### src/rtl/bufgmux_switch_ctrl.sv
`default_nettype none
// ============================================================================
// Module      : bufgmux_switch_ctrl
// Description : Sequencer for a two-input global clock mux. Accepts switch
//               requests or fails over away from a dead source, and drives
//               the mux select with a gated sequence:
//               qualify target -> gate downstream -> flip S -> settle -> ungate.
// Revision    : 1.0  initial release
// ============================================================================
module bufgmux_switch_ctrl #(
  parameter bit INIT_SEL      = 1'b0,
  parameter int HOLD_CYC      = 4,
  parameter int SETTLE_CYC    = 8,
  parameter int TIMEOUT_CYC   = 256,
  parameter bit AUTO_FAILOVER = 1'b1,
  parameter int CNT_W         = 9
) (
  input  logic clk,
  input  logic rst,
  input  logic req,
  input  logic req_sel,
  input  logic clk0_ok,
  input  logic clk1_ok,
  output logic s,
  output logic ce_out,
  output logic busy,
  output logic ack,
  output logic err,
  output logic fail_evt
);

  // Sequencer states; explicit encoding keeps the register width fixed.
  typedef enum logic [2:0] {
    ST_STARTUP = 3'd0,
    ST_IDLE    = 3'd1,
    ST_QUALIFY = 3'd2,
    ST_GATE    = 3'd3,
    ST_SWITCH  = 3'd4,
    ST_SETTLE  = 3'd5,
    ST_DONE    = 3'd6
  } state_t;

  // Terminal counts. GATE/SETTLE/STARTUP count 0..N-1 so they last exactly N
  // cycles; QUALIFY gives up once it has waited the full timeout window.
  localparam logic [CNT_W-1:0] c_hold_last   = CNT_W'(HOLD_CYC - 1);
  localparam logic [CNT_W-1:0] c_settle_last = CNT_W'(SETTLE_CYC - 1);
  localparam logic [CNT_W-1:0] c_timeout     = CNT_W'(TIMEOUT_CYC);
  localparam logic [CNT_W-1:0] c_cnt_one     = CNT_W'(1);

  state_t           r_state;
  logic [CNT_W-1:0] r_cnt;
  logic             r_tgt;      // select value the running sequence moves to
  logic             r_fo_flag;  // running sequence was started by failover

  // Registered outputs
  logic r_s;
  logic r_ce_out;
  logic r_busy;
  logic r_ack;
  logic r_err;
  logic r_fail_evt;

  // Health of the currently selected source, the other one, and the target.
  logic w_cur_ok;
  logic w_oth_ok;
  logic w_tgt_ok;
  logic w_failover;

  // Source health decode relative to the present select and pending target.
  always_comb begin
    w_cur_ok   = r_s   ? clk1_ok : clk0_ok;
    w_oth_ok   = r_s   ? clk0_ok : clk1_ok;
    w_tgt_ok   = r_tgt ? clk1_ok : clk0_ok;
    // Only leave a dead source when the alternative is alive; with both dead
    // there is nothing better to switch to, so S is held.
    w_failover = AUTO_FAILOVER && !w_cur_ok && w_oth_ok;
  end

  // Sequencer: state, counter and all registered outputs in one process.
  // Outputs are assigned on the transition into each state so that they
  // always reflect the state being entered.
  always_ff @(posedge clk) begin
    if (rst) begin
      r_state    <= ST_STARTUP;
      r_cnt      <= '0;
      r_tgt      <= INIT_SEL;
      r_fo_flag  <= 1'b0;
      r_s        <= INIT_SEL;
      r_ce_out   <= 1'b0;
      r_busy     <= 1'b1;
      r_ack      <= 1'b0;
      r_err      <= 1'b0;
      r_fail_evt <= 1'b0;
    end else begin
      // Status pulses last exactly one cycle unless re-armed below.
      r_ack      <= 1'b0;
      r_err      <= 1'b0;
      r_fail_evt <= 1'b0;

      case (r_state)
        // Hold downstream gated while the selected clock settles after reset.
        ST_STARTUP: begin
          if (r_cnt == c_settle_last) begin
            r_state  <= ST_IDLE;
            r_cnt    <= '0;
            r_ce_out <= 1'b1;
            r_busy   <= 1'b0;
          end else begin
            r_cnt <= r_cnt + c_cnt_one;
          end
        end

        // Failover has priority over a pending request; the request stays
        // pending and is taken once the failover sequence has finished.
        ST_IDLE: begin
          r_cnt <= '0;
          if (w_failover) begin
            r_tgt     <= ~r_s;
            r_fo_flag <= 1'b1;
            r_state   <= ST_GATE;
            r_ce_out  <= 1'b0;
            r_busy    <= 1'b1;
          end else if (req && (req_sel == r_s)) begin
            // Already on the requested source: acknowledge without switching.
            r_state <= ST_DONE;
            r_busy  <= 1'b1;
            r_ack   <= 1'b1;
          end else if (req) begin
            r_tgt     <= req_sel;
            r_fo_flag <= 1'b0;
            r_state   <= ST_QUALIFY;
            r_busy    <= 1'b1;
          end
        end

        // Wait for the target source to be alive before touching anything
        // downstream; a timeout ends the request with S and CE untouched.
        ST_QUALIFY: begin
          if (w_tgt_ok) begin
            r_state  <= ST_GATE;
            r_cnt    <= '0;
            r_ce_out <= 1'b0;
          end else if (r_cnt == c_timeout) begin
            r_state <= ST_DONE;
            r_cnt   <= '0;
            r_ack   <= 1'b1;
            r_err   <= 1'b1;
          end else begin
            r_cnt <= r_cnt + c_cnt_one;
          end
        end

        // Downstream is gated; give it HOLD_CYC cycles before the select moves.
        ST_GATE: begin
          if (r_cnt == c_hold_last) begin
            r_state <= ST_SWITCH;
            r_cnt   <= '0;
          end else begin
            r_cnt <= r_cnt + c_cnt_one;
          end
        end

        // Single cycle in which the mux select is flipped.
        ST_SWITCH: begin
          r_s     <= r_tgt;
          r_state <= ST_SETTLE;
          r_cnt   <= '0;
        end

        // Keep downstream gated while the mux output settles on the new input.
        ST_SETTLE: begin
          if (r_cnt == c_settle_last) begin
            r_state    <= ST_DONE;
            r_cnt      <= '0;
            r_ce_out   <= 1'b1;
            r_ack      <= 1'b1;
            r_fail_evt <= r_fo_flag;
          end else begin
            r_cnt <= r_cnt + c_cnt_one;
          end
        end

        // Completion cycle: pulses are already on the outputs; return to IDLE.
        ST_DONE: begin
          r_state   <= ST_IDLE;
          r_cnt     <= '0;
          r_fo_flag <= 1'b0;
          r_ce_out  <= 1'b1;
          r_busy    <= 1'b0;
        end

        // Unreachable encodings recover through the startup gating sequence.
        default: begin
          r_state  <= ST_STARTUP;
          r_cnt    <= '0;
          r_ce_out <= 1'b0;
          r_busy   <= 1'b1;
        end
      endcase
    end
  end

  assign s        = r_s;
  assign ce_out   = r_ce_out;
  assign busy     = r_busy;
  assign ack      = r_ack;
  assign err      = r_err;
  assign fail_evt = r_fail_evt;

endmodule
`default_nettype wire

### config.mk
export PLATFORM = ihp-sg13g2
export DESIGN_NAME = bufgmux_switch_ctrl
export DESIGN_NICKNAME = d
export VERILOG_FILES = /design/src/rtl/bufgmux_switch_ctrl.sv
export SDC_FILE = /design/constraint.sdc
export NUM_CORES = 1
export LEC_CHECK = 0
export ABC_AREA = 1
export BUFFER_PORTS_ARGS = -buffer_cell sg13g2_buf_4
export CELL_PAD_IN_SITES_DETAIL_PLACEMENT = 1
export CELL_PAD_IN_SITES_GLOBAL_PLACEMENT = 1
export CORE_UTILIZATION = 48
export DETAILED_ROUTE_END_ITERATION = 8
export PLACE_DENSITY_LB_ADDON = 0.1
export SLEW_MARGIN = 20
export SYNTH_ARGS = -nofsm -noshare
export SYNTH_HDL_FRONTEND = slang
export SYNTH_SLANG_ARGS = --single-unit
export TNS_END_PERCENT = 100
### constraint.sdc
create_clock -name clk -period 2.3 [get_ports clk]
set_clock_uncertainty 0.15 [all_clocks]
set_input_delay 0.575 -clock clk [delete_from_list [all_inputs] [get_ports clk]]
set_output_delay 0.575 -clock clk [all_outputs]
set_load 0.03 [all_outputs]
# == Word-level counts from Yosys, hierarchy flattened ==
# Cells that the tools add are included.
# op_classes
n_addsub,1
n_eq_ne,21
mux,39
bitwise,6
n_reduce_logical,16
# op_table
cell,n
two-way mux 9 bit,4
case mux 9 bit (3 select lines),1
two-way mux 3 bit,8
two-way mux 1 bit,21
case mux 3 bit (7 select lines),1
!= test 2 bit (second input constant),6
adder 9 x 1 -> 9 bit (second input constant),1
equality test 3 bit (second input constant),3
equality test 9 x 2 -> 1 bit (second input constant),1
equality test 9 x 3 -> 1 bit (second input constant),1
equality test 9 bit (second input constant),1
!= test 3 bit (second input constant),3
AND reduction 3 bit,3
equality test 3 x 2 -> 1 bit (second input constant),2
NOT 1 bit,6
OR reduction 2 bit,3
case mux 1 bit (5 select lines),1
AND reduction 5 bit,1
!= test 4 bit (second input constant),1
case mux 1 bit (4 select lines),1
AND reduction 4 bit,1
nonzero test 2 bit,2
OR reduction 4 bit,1
equality test 3 x 1 -> 1 bit (second input constant),1
other kinds (8),9
# word_totals
regBits,20
inputBits,6
output_inout_bits,6
wordCells,93

# == Depth between registers and ports, before layout ==
# logic_depth
depth_word,5
ltp_mapped,11
ltp_nobuf,11

# == Worst setup path before layout ==
# No wires, ideal clock.
# synth_path
path_type,input -> register
startpoint,input port clk1_ok
endpoint,register r_state[1]
t_arrival_ps,1112
t_required_ps,2030
setup_slack_ps,917
stages,9
n_path_buf,0
path_cell_list,inv_1 > nand3_1 > nand3_1 > nor2_1 > nor2_2 > nand2_1 > inv_1 > nor2_1 > nor2_1
# synth_via
elab_chain_len,5
word_cells_on_any_way,11
# synth_rtl
element,line,text
start: declaration,23,"input logic clk1_ok,"
two-way mux 1 bit,71,w_cur_ok = r_s ? clk1_ok : clk0_ok;
logical NOT 1 bit,76,w_failover = AUTO_FAILOVER && !w_cur_ok && w_oth_ok;
logical AND 1 bit,76,
!= test 4 bit (no source line) / two-way mux 3 bit (equally long branches),-,
AND reduction 5 bit (no source line) / case mux 3 bit (7 select lines) (equally long branches),-,
end signal: assignment,84,r_state <= ST_STARTUP;
end signal: assignment,104,r_state <= ST_IDLE;
end signal: assignment,120,r_state <= ST_GATE;
end: declaration,50,state_t r_state;
# Parallel ways exist; a longest one is shown, timed or not.
# A chain may end at the register's enable or synchronous reset.

# == Final worst setup path ==
# Same ends and word-level chain as after synthesis.

==> flow_metrics.py <==
metrics = {
    "run_status": {
        "status": "finished clean",
    },
    "finish": {
        "nFillCells": 311,
        "area_growth_pct": 16.0,
        "num_antenna_cells": 0,
        "fin_util_pct": 58.3,
        "drive_gt1_share_pct": 13.8,
        "layout.nets": 203,
    },
    "detailed_routing": {
        "wl_metal3_um": 1810,
        "drt_pre_antenna_iters": 4,
        "viasPerCell": 5.56,
        "ant_nets": 0,
        "num_vias": 1085,
        "route.detailed.drc": 0,
        "wl_per_cell_um": 21.1,
        "routed_wl_um": 4120,
        "wl_metal4_um": 82,
        "wirelength_metal2_um": 2230,
        "first_iter_violations": 76,
    },
    "setup_path": {
        "endpoint_kind": "register",
        "cp_data_required_time_ns": 2.24,
        "worst_ep_arrival_time_ns": 1.36,
        "slowest_stage": "nand3_1",
        "cp_max_fo": 4,
        "critPathMaxStageDelay_ns": 0.14,
        "worstSetupPathType": "input pin to register",
        "crit_top_cell": "nor2_1",
        "crit_chain": "buf_4, inv_1, nand3_1, nand3_1, nor2_1, nor2_2, nand2_1, inv_1, nor2_1, nor2_1",
        "cp_top_family": "simple AND/OR/NAND/NOR gates",
        "path_buf_inv": 3,
        "startpoint_type": "input pin",
    },
    "pwr": {
        "leakagePower_nw": 100,
        "powerDensity_mw_per_mm2": 492,
        "ir_drop_uv": 2880,
    },
    "run": {
        "cap_violations": 0,
    },
    "sta": {
        "setup_viol": 0,
        "worst_slack_ns": 0.880,
        "clock.fmax_mhz": 704,
        "tightest_slew_ns": 0.249,
        "slew_violations": 0,
        "period_share_pct": 61.7,
        "period_needed_ns": 1.42,
        "drv_fanout": 0,
        "relSlewSlack_pct": 90.1,
        "rsz0062_at_grt": "no",
        "setup_tns_ns": 0,
        "hold_viol_final": 0,
    },
    "global_routing": {
        "grt_pass1_vias": 1209,
        "grt_start_max_net_pins": 9,
        "antenna_found_initial": 0,
        "grt_use_total_pct": 6.14,
        "grt_pass1_wl_um": 7030,
        "grt_overflow": 0,
    },
    "cts": {
        "cts_resized": 0,
        "cts.clk_slew.worst_paths_ns": 0.07,
        "cts_made_buffers": 5,
        "numClockSinks": 20,
        "cts_buffer_depth": 2,
        "cts_tree": "built",
        "clkLatencyLatePin_ns": 0.21,
        "clock-root-buffer": "buf_2",
        "htreeDepth": 2,
        "hold_buffers": 0,
        "post_cts.repair.setup_buffers": 0,
    },
    "floorplan": {
        "dieHeight_um": 102,
        "well_tap_count": 0,
        "rows": 17,
        "die_x_um": 102,
        "ioPinCount": 12,
        "die_area_mm2": 0.0104,
        "core_mm2": 0.00426,
        "initial_core_util_pct": 50.3,
    },
    "logic_synthesis": {
        "synth_common_cells": "nor2_1 (28), nand2_1 (26), dfrbpq_1 (20), nand3_1 (19), inv_1 (17)",
        "yosys_warnings": 1,
        "yosysSeqAreaShare_pct": 45.8,
        "yosysTopAreaCell": "dfrbpq_1",
        "syn_avg_cell_area_um2": 13.4,
        "yosysUniqueCellTypes": 23,
        "synth_flop_cell": "dfrbpq_1",
        "syn_inst": 160,
        "yosys.area.top_type_share_pct": 45.8,
        "synth_area_leaders": "dfrbpq_1 (46%), nor2_1 (9.5%), nand2_1 (8.8%), nand3_1 (8.1%), inv_1 (4.3%)",
        "yosys_register_bits": 20,
        "yosys.cell_count.top_type": "nor2_1",
        "synthesis.area_mm2": 0.00214,
    },
    "place": {
        "port_buffers": 11,
        "place_congestion": 0.492,
        "hpwl_um": 3300,
        "place_ws_ns": 0.648,
    },
    "worst_hold_path": {
        "hold_class": "register to register",
    },
}
placed cells by master (no fill, tap or decap), types with 2 or more instances in the layout:
master,synthesis,layout
nor2_1,28,28
nand2_1,26,26
dfrbpq_1,20,20
tiehi,1,20
nand3_1,19,19
inv_1,17,17
buf_4,0,11
nor3_1,8,8
a21oi_1,8,8
o21ai_1,6,6
nor2_2,5,5
nor2b_1,5,5
buf_2,0,5
and2_1,3,3
inv_4,2,2
xnor2_1,2,2
nor4_1,2,2
cells by family (layout without fill, tap and decap cells):
group	Yosys count	after routing	share of synthesized area, %
simple gates	100	100	39.0
flops	20	20	45.8
buf+inv	20	36	5.68
compound gates	16	16	7.12
xor+xnor	3	3	2.04
other cells	1	20	0.339
state kept, by name, indices dropped and copies added, names as in the netlist:
signal     cells
fail_evt       1
ack            1
busy           1
r_tgt          1
err            1
r_state        3
r_fo_flag      1
r_cnt          9
s              1
ce_out         1
path summary, 6_finish.rpt:
path                    from          to  slack (ns)  cells past startpoint
hold / removal     r_fo_flag    fail_evt        0.14                      1
hold reg to reg    r_fo_flag    fail_evt        0.14                      1
setup / recovery     clk1_ok  r_state[1]        0.88                     10
setup reg to reg  r_state[1]  r_state[1]        0.90                     10
layer usage:
metal	part of all wire (%)	vias up	GRT usage [%]
Metal3	44	16	9.32
Metal4	2.0	0	0
Metal5	0	-	0
Metal1	-	582	-
Metal2	54	487	16.2
layout make-up:
type | count | area [um^2] | area share [%]
Inverter | 20 | 122 | 4.90
Sequential cell | 20 | 980 | 39.5
Clock buffer | 5 | 45.4 | 1.83
Timing Repair Buffer | 11 | 160 | 6.43
Tie cell | 20 | 145 | 5.85
Multi-Input combinational cell | 119 | 1030 | 41.5
metrics by stage:
stage / power, mW / cell area [um^2] / instances / hold slack (ns)
after floorplan: 0.972 / 2280 / 179 / 0.108
after global placement: 1.09 / 2440 / 190 / 0.127
after detailed placement: 1.10 / 2440 / 190 / 0.133
after CTS: 1.23 / 2480 / 195 / 0.149
after global routing: 1.32 / 2480 / 195 / 0.166
final: 1.22 / 2480 / 195 / 0.144
worst register-to-register path, delay by kind of cell, from the launching register on:
kind	cells	stage delay, ns
AO/OA/AOI/OAI	1	0.12
AND/OR/NAND/NOR	7	0.61
buffers and inverters	2	0.11
flip-flops	1	0.29
power by group:
group          switching (mW)  internal [mW]
Clock                  0.0763         0.0433
Combinational           0.307          0.176
Sequential             0.0542          0.563
Total                   0.438          0.782
No activity file was read; power rests on OpenSTA's default activity.
